$ cat src/rtl/cmod_s7_ui_ctrl.sv
// Two-button user interface for the Cmod S7 receiver: short/long press decoding,
// LED mode selection, mute with blinking indicator and a saturating gain step.
module cmod_s7_ui_ctrl #(
   parameter int CLK_FREQ      = 12000000,
   parameter int LONG_PRESS_MS = 1000,
   parameter int BLINK_HZ      = 2
) (
   input  logic       clk,
   input  logic       rst,
   input  logic [1:0] btn_i,
   input  logic [3:0] strength_i,
   input  logic       valid_i,
   output logic [3:0] led_o,
   output logic       led0_r_o,
   output logic       led0_g_o,
   output logic       led0_b_o,
   output logic       mute_o,
   output logic [2:0] gain_o
);

   localparam int LP_CYC = CLK_FREQ / 1000 * LONG_PRESS_MS;
   localparam int HALF   = CLK_FREQ / (2 * BLINK_HZ);
   localparam int HW     = $clog2(LP_CYC + 1);
   localparam int BW     = (HALF > 1) ? $clog2(HALF) : 1;

   localparam logic [HW-1:0] LP_MAX   = HW'(LP_CYC);
   localparam logic [HW-1:0] LP_PRE   = HW'(LP_CYC - 1);
   localparam logic [BW-1:0] HALF_MAX = BW'(HALF - 1);

   typedef enum logic [1:0] {
      MODE_BAR = 2'd0,
      MODE_BIN = 2'd1,
      MODE_OFF = 2'd2
   } mode_e;

   logic [1:0]         btn_q;
   logic [1:0][HW-1:0] hold_q, hold_d;
   logic [1:0]         short_ev, long_ev;
   mode_e              mode_q, mode_d;
   logic               mute_q, mute_d;
   logic [2:0]         gain_q, gain_d;
   logic [BW-1:0]      blink_q, blink_d;
   logic               phase_q, phase_d;
   logic [3:0]         led_q, led_d;
   logic               red_q, red_d;
   logic               grn_q, grn_d;
   logic               blu_q, blu_d;

   // A release after the counter saturated already produced its long event.
   always_comb begin
      for (int b = 0; b < 2; b++) begin
         hold_d[b]   = '0;
         short_ev[b] = 1'b0;
         long_ev[b]  = 1'b0;
         if (btn_i[b]) begin
            hold_d[b]  = (hold_q[b] == LP_MAX) ? LP_MAX : hold_q[b] + HW'(1);
            long_ev[b] = (hold_q[b] == LP_PRE);
         end else begin
            short_ev[b] = btn_q[b] && (hold_q[b] < LP_MAX);
         end
      end
   end

   always_comb begin
      mode_d = mode_q;
      if (short_ev[0]) begin
         case (mode_q)
            MODE_BAR: mode_d = MODE_BIN;
            MODE_BIN: mode_d = MODE_OFF;
            default:  mode_d = MODE_BAR;
         endcase
      end

      mute_d = mute_q ^ long_ev[0];

      gain_d = gain_q;
      if (long_ev[1])
         gain_d = 3'd0;
      else if (short_ev[1] && (gain_q != 3'd7))
         gain_d = gain_q + 3'd1;

      // Restart the blink on mute-on so the indicator always begins lit.
      blink_d = blink_q + BW'(1);
      phase_d = phase_q;
      if (long_ev[0] && !mute_q) begin
         blink_d = '0;
         phase_d = 1'b1;
      end else if (blink_q == HALF_MAX) begin
         blink_d = '0;
         phase_d = ~phase_q;
      end

      led_d = 4'b0000;
      case (mode_q)
         MODE_BAR: begin
            if (strength_i == 4'd0)     led_d = 4'b0000;
            else if (strength_i < 4'd4) led_d = 4'b0001;
            else if (strength_i < 4'd8) led_d = 4'b0011;
            else if (strength_i < 4'd12) led_d = 4'b0111;
            else                        led_d = 4'b1111;
         end
         MODE_BIN: led_d = strength_i;
         default:  led_d = 4'b0000;
      endcase

      red_d = mute_q & phase_q;
      grn_d = valid_i;
      blu_d = |btn_i;
   end

   always_ff @(posedge clk or negedge rst) begin
      if (!rst) begin
         btn_q   <= 2'b00;
         hold_q  <= '0;
         mode_q  <= MODE_BAR;
         mute_q  <= 1'b0;
         gain_q  <= 3'd0;
         blink_q <= '0;
         phase_q <= 1'b0;
         led_q   <= 4'b0000;
         red_q   <= 1'b0;
         grn_q   <= 1'b0;
         blu_q   <= 1'b0;
      end else begin
         btn_q   <= btn_i;
         hold_q  <= hold_d;
         mode_q  <= mode_d;
         mute_q  <= mute_d;
         gain_q  <= gain_d;
         blink_q <= blink_d;
         phase_q <= phase_d;
         led_q   <= led_d;
         red_q   <= red_d;
         grn_q   <= grn_d;
         blu_q   <= blu_d;
      end
   end

   assign led_o    = led_q;
   assign led0_r_o = red_q;
   assign led0_g_o = grn_q;
   assign led0_b_o = blu_q;
   assign mute_o   = mute_q;
   assign gain_o   = gain_q;

endmodule

$ cat config.mk
export PLATFORM = ihp-sg13g2
export DESIGN_NAME = cmod_s7_ui_ctrl
export DESIGN_NICKNAME = d
export VERILOG_FILES = /design/src/rtl/cmod_s7_ui_ctrl.sv
export SDC_FILE = /design/constraint.sdc
export NUM_CORES = 1
export LEC_CHECK = 0
export ABC_CLOCK_PERIOD_IN_PS = 4350
export BUFFER_PORTS_ARGS = -buffer_cell sg13g2_buf_2
export CORE_MARGIN = 20
export CORE_UTILIZATION = 55
export CTS_BUF_LIST = sg13g2_buf_8
export CTS_CLUSTER_SIZE = 7
export DETAILED_ROUTE_END_ITERATION = 16
export PLACE_DENSITY_LB_ADDON = 0.3
export SYNTH_ARGS = -nofsm -noshare
export SYNTH_HDL_FRONTEND = slang
export SYNTH_SLANG_ARGS = --single-unit
$ cat constraint.sdc
create_clock -name clk -period 4.35 [get_ports clk]
set_clock_uncertainty 0.2 [all_clocks]
set_input_delay 0 -clock clk [delete_from_list [all_inputs] [get_ports clk]]
set_output_delay 0 -clock clk [all_outputs]
set_load 0.005 [all_outputs]
# --- Yosys cells after proc, flatten, opt, wreduce, memory -nomap -nowiden ---
# Index checks and enable logic that the tools add are counted.
totals:
  regBits: 86
  output_inout_bits: 11
op_classes:
  n_addsub: 4
  order_cmp: 5
  n_eq_ne: 7
  n_mux: 20
  bitwise_logic: 3
  reduce_logical: 10
ops:
  columns: ["operator", "count"]
  rows:
  - ["$eq 24x24->1 const B", 4]
  - ["$mux 24", 4]
  - ["$add 24x1->24 const B", 2]
  - ["$lt 24x24->1 const B", 2]
  - ["$mux 22", 2]
  - ["$add 22x1->22 const B", 1]
  - ["$eq 22x22->1 const B", 1]
  - ["$mux 4", 4]
  - ["$lt 4x4->1 const B", 2]
  - ["$pmux 4 s2", 1]
  - ["$mux 1", 6]
  - ["$mux 3", 2]
  - ["$logic_and 1x1->1", 4]
  - ["$logic_not 4->1", 1]
  - ["$lt 4x3->1 const B", 1]
  - ["$pmux 2 s2", 1]
  - ["$reduce_bool 2->1", 2]
  - ["$add 3x1->3 const B", 1]
  - ["$ne 3x3->1 const B", 1]
  - ["$eq 2x1->1 const B", 1]
  - ["$logic_not 2->1", 1]
  - ["$reduce_or 2->1", 1]
  - ["$and 1x1->1", 1]
  - ["$logic_not 1->1", 1]
  - ["other kinds (2)", 2]

# --- Depth between registers and ports, before layout ---
# Gate-level depths: netlist (run 1).
depth:
  depth_word: 6
  mapped_depth: 9
  depth_no_buf: 5

# --- Worst setup path before layout (run 1) ---
# Ideal clock, no wire load.
synth_timing:
  kind: "register to register"
  start: "reg hold_q[25] (netlist bit)"
  end: "reg hold_q[45] (netlist bit)"
  setup_ns: 0.120
  t_arrival_ns: 1.097
  setup_slack_ns: 2.933
  path_stages_with_launch: 7
  path_buffers: 1
  path_cell_list: "dfrbpq_1 -> buf_8 -> nand4_1 -> nor4_2 -> nand4_1 -> xor2_1 -> nor2_2"
synth_lines:
  columns: ["element", "line_no", "text"]
  rows:
  - ["from (decl)", "37", "logic [1:0][HW-1:0] hold_q, hold_d;"]
  - ["from (signal assigned)", "126", "hold_q <= hold_d;"]

==> metrics.csv, run 1 <==
metric;value;unit
grtUsageTotal;5.924;%
yosys_warnings;1;
critical_path_buf_inv_count;1;
place_congestion;0.5059;
overflow;0;
power-per-cell-area;213.2;nW/µm²
start_util;57.89;%
finalPower;1804;µW
die_y;158.7;µm
cts_tree;built;
maxCapViolCount;0;
dieArea;25190;µm²
fmax;0.6068;GHz
status;finished with violations;
diodes;0;
period_minus_slack;1.648;ns
syn_avg_cell_area;17.74;µm²
place_inst;454;
synth_area;7751;µm²
clk_pin_slew;0.03;ns
finalHoldViolations;0;
ys_seq_area_share;54.35;%
criticalPathCategory;flip-flop to flip-flop;
critPathMaxStageDelay;0.28;ns
clock_path_buffers;2;
drt_pre_antenna_iters;4;
tapCellCount;0;
tns;0;ns
clk_latency;0.22;ns
antenna_found_initial;0;
cts_num_sinks;86;
cpMostUsedCell;nand4_1;
grt_pass1_vias;3073;
core-area;13390;µm²
relSlewSlack;83.74;%
worstPathArrival;1.55;ns
nets;493;
final_antenna_net_count;0;
routed_wl;10600;µm
layout_common_cells;86 x dfrbpq_1, 81 x nor2_1, 41 x xor2_1;
grt_max_degree;17;
synthCells;437;
end_kind;flip-flop;
wl_per_cell;21.55;µm
cts_max_level;4;
vias;3033;
cp_cell_sequence;nand4_1 > nor3_2 > buf_1 > nand4_1 > xor2_1 > nor2_1;
drv_fanout;1;
critPathMaxFanout;8;
die_w;158.7;µm
cp.required;4.25;ns
rsz0062_at_grt;false;
syn2layout_area_growth;9.153;%
drive_gt1_share;8.537;%
dpl.hpwl;7789;µm
report.final.slew_viol_count;0;
grt_pass1_wl;17940;µm
ir_worst_vdd;6.991;mV
yosysTopAreaCell;dfrbpq_1;
rows;30;
tightest_slew;0.4077;ns
stdcell_count;492;
pin_count;20;
ys_top_cells_by_area;dfrbpq_1 54%, xor2_1 7.7%, nor2_1 7.6%, xnor2_1 4.7%, nand4_1 3.5%;
cpMaxStageDelayCell;nor3_2;
synth.ff_latch_count;86;
clockRootBuffer;buf_8;
drt_iter0_markers;131;
drc;0;
layout.cells.most_common;dfrbpq_1;
synth.top_cell.area_share;54.35;%
cts_inserted_buffers;17;
period_share;37.89;%
synth_nets;446;
path_delay_family;simple AND/OR/NAND/NOR gates;
vias_per_cell;6.165;
violations;max-fanout violations;
leakage;0.3590;µW
synth_cell_types;28;
min_path_type;input port to flip-flop;
io_buffers;19;
crit_path_start_kind;flip-flop;
finalSetupViolCount;0;
## power breakdown
group	total (µW)	internal [µW]	switching (µW)
combinational	128	69.9	57.7
clock	488	291	197
sequential	1190	1150	36.3
total	1800	1510	291
## synthesized netlist by cell type (all sizes together)
cell    count
inv        12
nand2      33
nor4       12
or4         1
nor2       83
nand2b      5
nor2b       4
o21ai       5
nor3       18
a21oi       8
and3        7
buf        27
a221oi      2
nand4      25
nand3      25
and2        7
a21o        1
xor2       41
mux2        2
and4        8
xnor2      25
dfrbpq     86
## per-stage QoR
stage                     hold slack, ns  area, µm²  worst slack, ns  utilization, %
after floorplan                  -0.1678       7751            2.933               -
after global placement           -0.1074       7826            2.768           58.44
after detailed placement         -0.1071       7826            2.715           58.44
after CTS                        0.03582       8461            2.714           63.18
after global routing             0.03033       8461            2.550           63.18
final                            0.04514       8461            2.702           63.18
## what timing repair did
| item | 4_1_cts | 5_1_grt |
|---|---|---|
| setup buffers | 0 | 0 |
| hold endpoints to repair | 31 | 0 |
| hold buffers | 11 | 0 |
| resized for setup | 0 | 0 |
## layer usage
layer / global-route usage (%) / wire length (µm) / vias to the layer above
Metal1: - / - / 1639
Metal4: 0 / 162 / 0
Metal2: 15.15 / 5909 / 1349
Metal3: 9.243 / 4532 / 45
Metal5: 0 / 0 / -
## worst reg2reg max path, delay by kind of cell (launching register included)
| kind | cells | stage delay, ns |
|---|---|---|
| AND/OR/NAND/NOR | 4 | 0.76 |
| flip-flops | 1 | 0.23 |
| buffers and inverters | 1 | 0.22 |
| XOR/XNOR | 1 | 0.13 |
## sequential cells by signal, indices dropped and copies added, names as in the netlist
| name | count |
|---|---|
| hold_q | 48 |
| blink_q | 22 |
| led_o | 4 |
| gain_o | 3 |
| btn_q | 2 |
| mode_q | 2 |
| led0_b_o | 1 |
| led0_g_o | 1 |
| led0_r_o | 1 |
| mute_o | 1 |
| phase_q | 1 |
## cell families after synthesis
kind of cell	Yosys count	synth area share, %
flops	86	54.35
xor+xnor	66	12.36
compound gates	16	2.060
buf+inv	39	4.448
simple gates	228	26.31
mux	2	0.4682
## path summary, 6_finish.rpt
path,depth (start not counted),end,slack [ns],startpoint
min reg2reg,1,led0_r_o$_DFF_PN0_,0.11,phase_q$_DFFE_PN0P_
max,6,hold_q[23]$_DFF_PN0_,2.70,hold_q[0]$_DFF_PN0_
min,2,led0_g_o$_DFF_PN0_,0.05,valid_i
max reg2reg,6,hold_q[23]$_DFF_PN0_,2.70,hold_q[0]$_DFF_PN0_
min in group asynchronous,2,hold_q[21]$_DFF_PN0_,0.17,rst
max in group asynchronous,6,hold_q[6]$_DFF_PN0_,2.81,rst
## cell type report
| type | instances | area, µm² |
|---|---|---|
| Timing Repair Buffer | 55 | 533.4 |
| Clock inverter | 10 | 54.43 |
| Clock buffer | 17 | 401.0 |
| Sequential cell | 86 | 4213 |
| Fill cell | 639 | 4930 |
| Inverter | 12 | 65.32 |
| Multi-Input combinational cell | 312 | 3193 |
(Power assumes the default switching activity.)
==> run 2: changes to the inputs <==
--- a/config.mk
+++ b/config.mk
@@ -5,7 +5,7 @@
 export SDC_FILE = /design/constraint.sdc
 export NUM_CORES = 1
 export LEC_CHECK = 0
-export ABC_CLOCK_PERIOD_IN_PS = 4350
+export ABC_CLOCK_PERIOD_IN_PS = 1500
 export BUFFER_PORTS_ARGS = -buffer_cell sg13g2_buf_2
 export CORE_MARGIN = 20
 export CORE_UTILIZATION = 55
==> constraint.sdc (replaced) <==
create_clock -name clk -period 1.5 [get_ports clk]
set_clock_uncertainty 0.2 [all_clocks]
set_input_delay 0 -clock clk [delete_from_list [all_inputs] [get_ports clk]]
set_output_delay 0 -clock clk [all_outputs]
set_load 0.005 [all_outputs]
==> run 2 against run 1 <==
  * The flow still finishes with violations (max-fanout violations)
  * Fmax grew 18%
  * Power rose to 2.9 times the previous value
  * Combinational power rose to 2.9 times the previous value
  * Setup slack worse by 2.6 ns
  * Sequential cell count did not move
  * Routed wire length is 3.3% higher
  * Critical endpoint is now blink_q[2]$_DFF_PN0_
  * Largest cell class unchanged
==> metrics.csv, run 2 (synthesized netlist as in run 1, its figures left out) <==
metric;value;unit
clk_latency;0.23;ns
swShare;16.37;%
layout_common_cells;85 x dfrbpq_1, 81 x nor2_1, 57 x buf_1;
leakage;0.3400;µW
antenna_found_initial;0;
clk_pin_slew;0.03;ns
grt_max_degree;17;
tns;0;ns
reg2reg_depth;6;
internal_power;4378;µW
timing.hold.ws;0.04278;ns
final_antenna_net_count;0;
cts_tree;built;
largest_register_ffs;48;
rsz0062_at_grt;false;
clock_path_buffers;2;
power_frac_comb;7.0;%
ff2ff_setup_slack;0.10;ns
r2r_start;hold_q[17]$_DFF_PN0_;
critPathMaxFanout;4;
grt_pass1_vias;3283;
routed_wl;10960;µm
startpoint;hold_q[17]$_DFF_PN0_;
die_y;158.7;µm
drt_pre_antenna_iters;4;
pwr-share-clk;27.2;%
io_buffers;19;
dp_slack;0.009874;ns
pin_count;20;
criticalPathCategory;flip-flop to flip-flop;
fillers;624;
status;finished with violations;
wl_per_cell;20.64;µm
diodes;0;
core-area;13390;µm²
grtUsageTotal;6.207;%
rows;30;
cp.required;1.41;ns
finalHoldViolations;0;
die_w;158.7;µm
end_kind;flip-flop;
period_share;93.14;%
tightest_slew;0.2906;ns
finalSetupViolCount;0;
nets;532;
cts_num_sinks;86;
reg2reg_to;blink_q[2]$_DFF_PN0_;
switchingPower;857.3;µW
start_util;57.89;%
tapCellCount;0;
relSlewSlack;88.41;%
crit_path_start_kind;flip-flop;
finalPower;5236;µW
drive_gt1_share;9.793;%
vias;3142;
clockRootBuffer;buf_8;
place_congestion;0.5024;
hold_start;valid_i;
vias_per_cell;5.917;
endpoint;blink_q[2]$_DFF_PN0_;
max_flop_register;hold_q;
layout.cells.most_common;dfrbpq_1;
worstPathArrival;1.31;ns
grt_pass1_wl;18750;µm
power-per-cell-area;597.0;nW/µm²
period_minus_slack;1.397;ns
dpl.hpwl;8070;µm
violations;max-fanout violations;
fmax;0.7158;GHz
drc;0;
overflow;0;
dieArea;25190;µm²
min_path_type;input port to flip-flop;
drt_iter0_markers;164;
cts_inserted_buffers;17;
maxCapViolCount;0;
seqPwrFrac;65.8;%
ir_worst_vdd;10.07;mV
cts_max_level;4;
finalWorstSetupSlack;0.1029;ns
report.final.slew_viol_count;0;
drv_fanout;1;
syn2layout_area_growth;13.16;%
[run 2: layout make-up]
type	count	area, µm²	share of cell area (%)
sequential	86	4215	48.06
multi-input combinational	312	3193	36.41
timing repair buffer	94	841.9	9.599
clock buffer	17	401.0	4.572
inverter	12	65.32	0.7447
clock inverter	10	54.43	0.6206
[run 2: how the worst min path moves through the flow]
stage | end | depth (start not counted) | slack (ns)
finish | led0_g_o$_DFF_PN0_ | 2 | 0.04
global route | led0_g_o$_DFF_PN0_ | 2 | 0.03
CTS | led0_g_o$_DFF_PN0_ | 2 | 0.03
detailed placement | led0_g_o$_DFF_PN0_ | 1 | -0.11
global placement | led0_g_o$_DFF_PN0_ | 1 | -0.11
floorplan | btn_q[0]$_DFF_PN0_ | 0 | -0.17
[run 2: what timing repair did]
| action | CTS | global route |
|---|---|---|
| hold buffers | 10 | 0 |
| endpoints found under the hold margin | 37 | 0 |
| pin swaps | 1 | 8 |
| setup endpoints to repair | 1 | 32 |
| setup buffers | 0 | 8 |
| gates resized for setup | 0 | 5 |
[run 2: metrics by stage]
stage	instances	instance area, µm²	utilization (%)
6_report	531	8771	65.50
5_1_grt	531	8771	65.50
4_1_cts	523	8695	64.93
3_5_place_dp	486	8076	60.31
3_3_place_gp	486	8076	60.31
2_1_floorplan	437	7751	-
[run 2: metal layers]
layer | GRT usage [%] | vias up | wire (µm)
Metal5 | 0 | - | 0
Metal2 | 15.22 | 1402 | 5945
Metal3 | 10.18 | 27 | 4869
Metal4 | 0 | 0 | 144
Metal1 | - | 1713 | -
[run 2: power groups by stage]
| stage | Clock (µW) | Combinational (µW) | Sequential (µW) |
|---|---|---|---|
| 3_5_place_dp | 0 | 335 | 3480 |
| 3_3_place_gp | 0 | 326 | 3460 |
| 5_1_grt | 1530 | 411 | 3460 |
| 4_1_cts | 1450 | 372 | 3450 |
| 2_1_floorplan | 0 | 235 | 3440 |
| 6_report | 1420 | 366 | 3450 |
[run 2: critical path, cell delays in order (launching register included)]
cell      delay [ns]
dfrbpq_1        0.21
and3_1          0.15
and4_1          0.21
nand4_1         0.17
nor3_2          0.15
buf_1           0.13
nor2_1          0.05
==> run 3: changes to the inputs <==
--- a/config.mk
+++ b/config.mk
@@ -5,7 +5,8 @@
 export SDC_FILE = /design/constraint.sdc
 export NUM_CORES = 1
 export LEC_CHECK = 0
-export ABC_CLOCK_PERIOD_IN_PS = 1500
+export ABC_AREA = 1
+export ABC_CLOCK_PERIOD_IN_PS = 1200
 export BUFFER_PORTS_ARGS = -buffer_cell sg13g2_buf_2
 export CORE_MARGIN = 20
 export CORE_UTILIZATION = 55
==> constraint.sdc (replaced) <==
create_clock -name clk -period 1.2 [get_ports clk]
set_clock_uncertainty 0.2 [all_clocks]
set_input_delay 0 -clock clk [delete_from_list [all_inputs] [get_ports clk]]
set_output_delay 0 -clock clk [all_outputs]
set_load 0.005 [all_outputs]
==> run 3 against run 2 <==
  * The run ends with max-fanout violations, negative setup slack unresolved
  * Count of clock-buffer cells in the layout did not move
  * Fmax fell by 24%
  * Sequential power rose by 15%
  * Synthesized cell count rose by 3.9%
  * Register-to-register slack got worse by 0.74 ns
  * Area after synthesis fell by 6.8%
  * Largest power group unchanged
  * Die area fell by 5.1%
  * First-iteration DRC count rose to 3.1 times the previous value
  * Sequential share of layout area fell by 7.0 points
==> metrics.csv, run 3 <==
metric;value;unit
path_depth;14;
synth_area;7221;µm²
end_kind;flip-flop;
synthTopCellsByCount;86 x dfrbpq_1, 78 x nor2_1, 69 x nor3_1;
layout_common_cells;178 x buf_1, 83 x dfrbpq_1, 70 x inv_1;
synth.top_cell.area_share;58.34;%
finalSetupViolCount;66;
clockRootBuffer;buf_8;
syn2layout_area_growth;42.26;%
grt_pass1_vias;3951;
power_frac_comb;5.0;%
cp.required;1.10;ns
grt_max_degree;17;
internal_power;5137;µW
drt_pre_antenna_iters;5;
path_delay_family;simple AND/OR/NAND/NOR gates;
endpoint;hold_q[46]$_DFF_PN0_;
layout.cells.most_common;buf_1;
critical_path_buf_inv_count;1;
place_congestion;0.4770;
ys.flop_type;dfrbpq_1;
final_antenna_net_count;0;
r2r_start;hold_q[24]$_DFF_PN0_;
place_inst;634;
finalHoldViolations;0;
pwr-share-clk;30.4;%
wl_metal2;9539;µm
stdcell_count;723;
status;finished with violations;
finalWorstSetupSlack;-0.6412;ns
reg2reg_depth;14;
wl_metal4;2415;µm
synth_nets;463;
crit_path_start_kind;flip-flop;
io_buffers;19;
pin_count;20;
routed_wl;18360;µm
highest_layer;Metal5;
maxCapViolCount;0;
reg2reg_to;hold_q[46]$_DFF_PN0_;
cts_inserted_buffers;17;
rsz0062_at_grt;true;
overflow;0;
dieArea;23900;µm²
tns;-29.19;ns
violations;max-fanout violations, negative setup slack;
cpMostUsedCell;nand2_2;
drv_fanout;1;
grtUsageTotal;8.716;%
critPathMaxStageDelay;0.18;ns
report.final.slew_viol_count;0;
fillers;406;
cts_tree;built;
tapCellCount;0;
seqPwrFrac;64.6;%
tightest_slew;0.2440;ns
clock_path_buffers;2;
cpMaxStageDelayCell;dfrbpq_1;
switchingPower;993.2;µW
relSlewSlack;90.27;%
synth.ff_latch_count;86;
postLayoutCellArea;10270;µm²
dpl_cell_area;8765;µm²
power-per-cell-area;596.8;nW/µm²
wl_metal3;6387;µm
largest_register_ffs;48;
regArea;4218;µm²
ys_seq_area_share;58.34;%
diodes;0;
startpoint;hold_q[24]$_DFF_PN0_;
vias;4588;
cp_cell_sequence;nand3_1 > nor2b_2 > nand2_2 > nor2b_2 > nand2_2 > inv_2 > nand2_2 > nor2_2 > nand2_2 > nor3_2 > nand3_1 > nor2_2 > nand2b_1 > a21oi_1;
synth.most_common_cell;dfrbpq_1;
swShare;16.20;%
die_y;154.6;µm
antenna_found_initial;0;
wl_per_cell;25.40;µm
cts_num_sinks;86;
clk_latency;0.23;ns
core-area;12520;µm²
synthCells;454;
syn_avg_cell_area;15.91;µm²
criticalPathCategory;flip-flop to flip-flop;
drive_gt1_share;26.00;%
yosysTopAreaCell;dfrbpq_1;
grt_pass1_wl;24200;µm
clk_pin_slew;0.03;ns
rows;29;
die_w;154.6;µm
leakage;0.2303;µW
yosys_warnings;1;
fmax;0.5431;GHz
max_flop_register;hold_q;
vias_per_cell;6.346;
ys_top_cells_by_area;dfrbpq_1 58%, nor3_1 8.7%, nor2_1 7.8%, inv_1 5.0%, nand2_1 4.7%;
period_share;153.4;%
min_path_type;input port to flip-flop;
period_minus_slack;1.841;ns
worstPathArrival;1.74;ns
synth_cell_types;25;
critPathMaxFanout;3;
drt_iter0_markers;512;
cts_max_level;4;
nets;719;
ff2ff_setup_slack;-0.64;ns
drc;0;
dpl.hpwl;9772;µm
multi_input_area;3095;µm²
ir_worst_vdd;10.23;mV
start_util;57.66;%
-- run 3: changes by cell type in the layout (fill, tap and decap cells not counted), moves of 25 or more --
cell / change
nor3_2: +39
nor2_2: +25
nor2_1: -27
inv_1: +48
xor2_1: -40
buf_1: +121
-- run 3: area by class of cell --
cell class / instances / share of cell area (%)
Sequential cell: 86 / 41.06
Multi-Input combinational cell: 297 / 30.13
Timing Repair Buffer: 242 / 20.42
Clock buffer: 17 / 3.903
Inverter: 66 / 3.691
Clock inverter: 15 / 0.7948
-- run 3: cells by family after synthesis --
group,synth area share (%)
AOI/OAI and AO/OA,3.542
and+or+nand+nor,31.83
xor gates and xnor gates,0.8040
DFF,58.34
buffers and inverters,5.477
-- run 3: what timing repair did --
action                                 CTS  global route
endpoints found under the hold margin   30             7
setup endpoints to repair               62            70
hold buffers                            11             1
pin swaps                               18            37
gates resized for setup                 46            56
setup buffers                           44            29
-- run 3: metrics by stage --
step | worst slack, ns | hold WS [ns] | power [µW] | util, %
finish | -0.6412 | 0.04002 | 6131 | 82.03
global route | -0.7434 | 0.02249 | 6287 | 82.03
CTS | -0.4600 | -0.3027 | 6086 | 79.12
detailed placement | -0.4676 | -0.1059 | 4243 | 69.99
global placement | -0.4266 | -0.1072 | 4229 | 69.99
floorplan | -0.4968 | -0.1678 | 4087 | -
-- run 3: worst min-delay path by stage --
| stage | from | endpoint | slack (ns) | depth (start not counted) |
|---|---|---|---|---|
| 6_report | valid_i | led0_g_o$_DFF_PN0_ | 0.04 | 2 |
| 5_1_grt | valid_i | led0_g_o$_DFF_PN0_ | 0.02 | 2 |
| 4_1_cts | btn_i[1] | btn_q[1]$_DFF_PN0_ | -0.30 | 1 |
| 3_5_place_dp | valid_i | led0_g_o$_DFF_PN0_ | -0.11 | 1 |
| 3_3_place_gp | valid_i | led0_g_o$_DFF_PN0_ | -0.11 | 1 |
| 2_1_floorplan | btn_i[0] | btn_q[0]$_DFF_PN0_ | -0.17 | 0 |
-- run 3: metal layers --
layer	GRT usage [%]	vias to the layer above
Metal3	11.37	366
Metal2	24.67	2135
Metal5	0	-
Metal1	-	2081
Metal4	0.5786	6
-- run 3: power groups by stage --
stage | combinational, µW | clock (µW) | sequential, µW
2_1_floorplan | 84.7 | 0 | 4000
3_3_place_gp | 236 | 0 | 3990
3_5_place_dp | 245 | 0 | 4000
4_1_cts | 278 | 1850 | 3960
5_1_grt | 335 | 1990 | 3970
6_report | 304 | 1860 | 3960
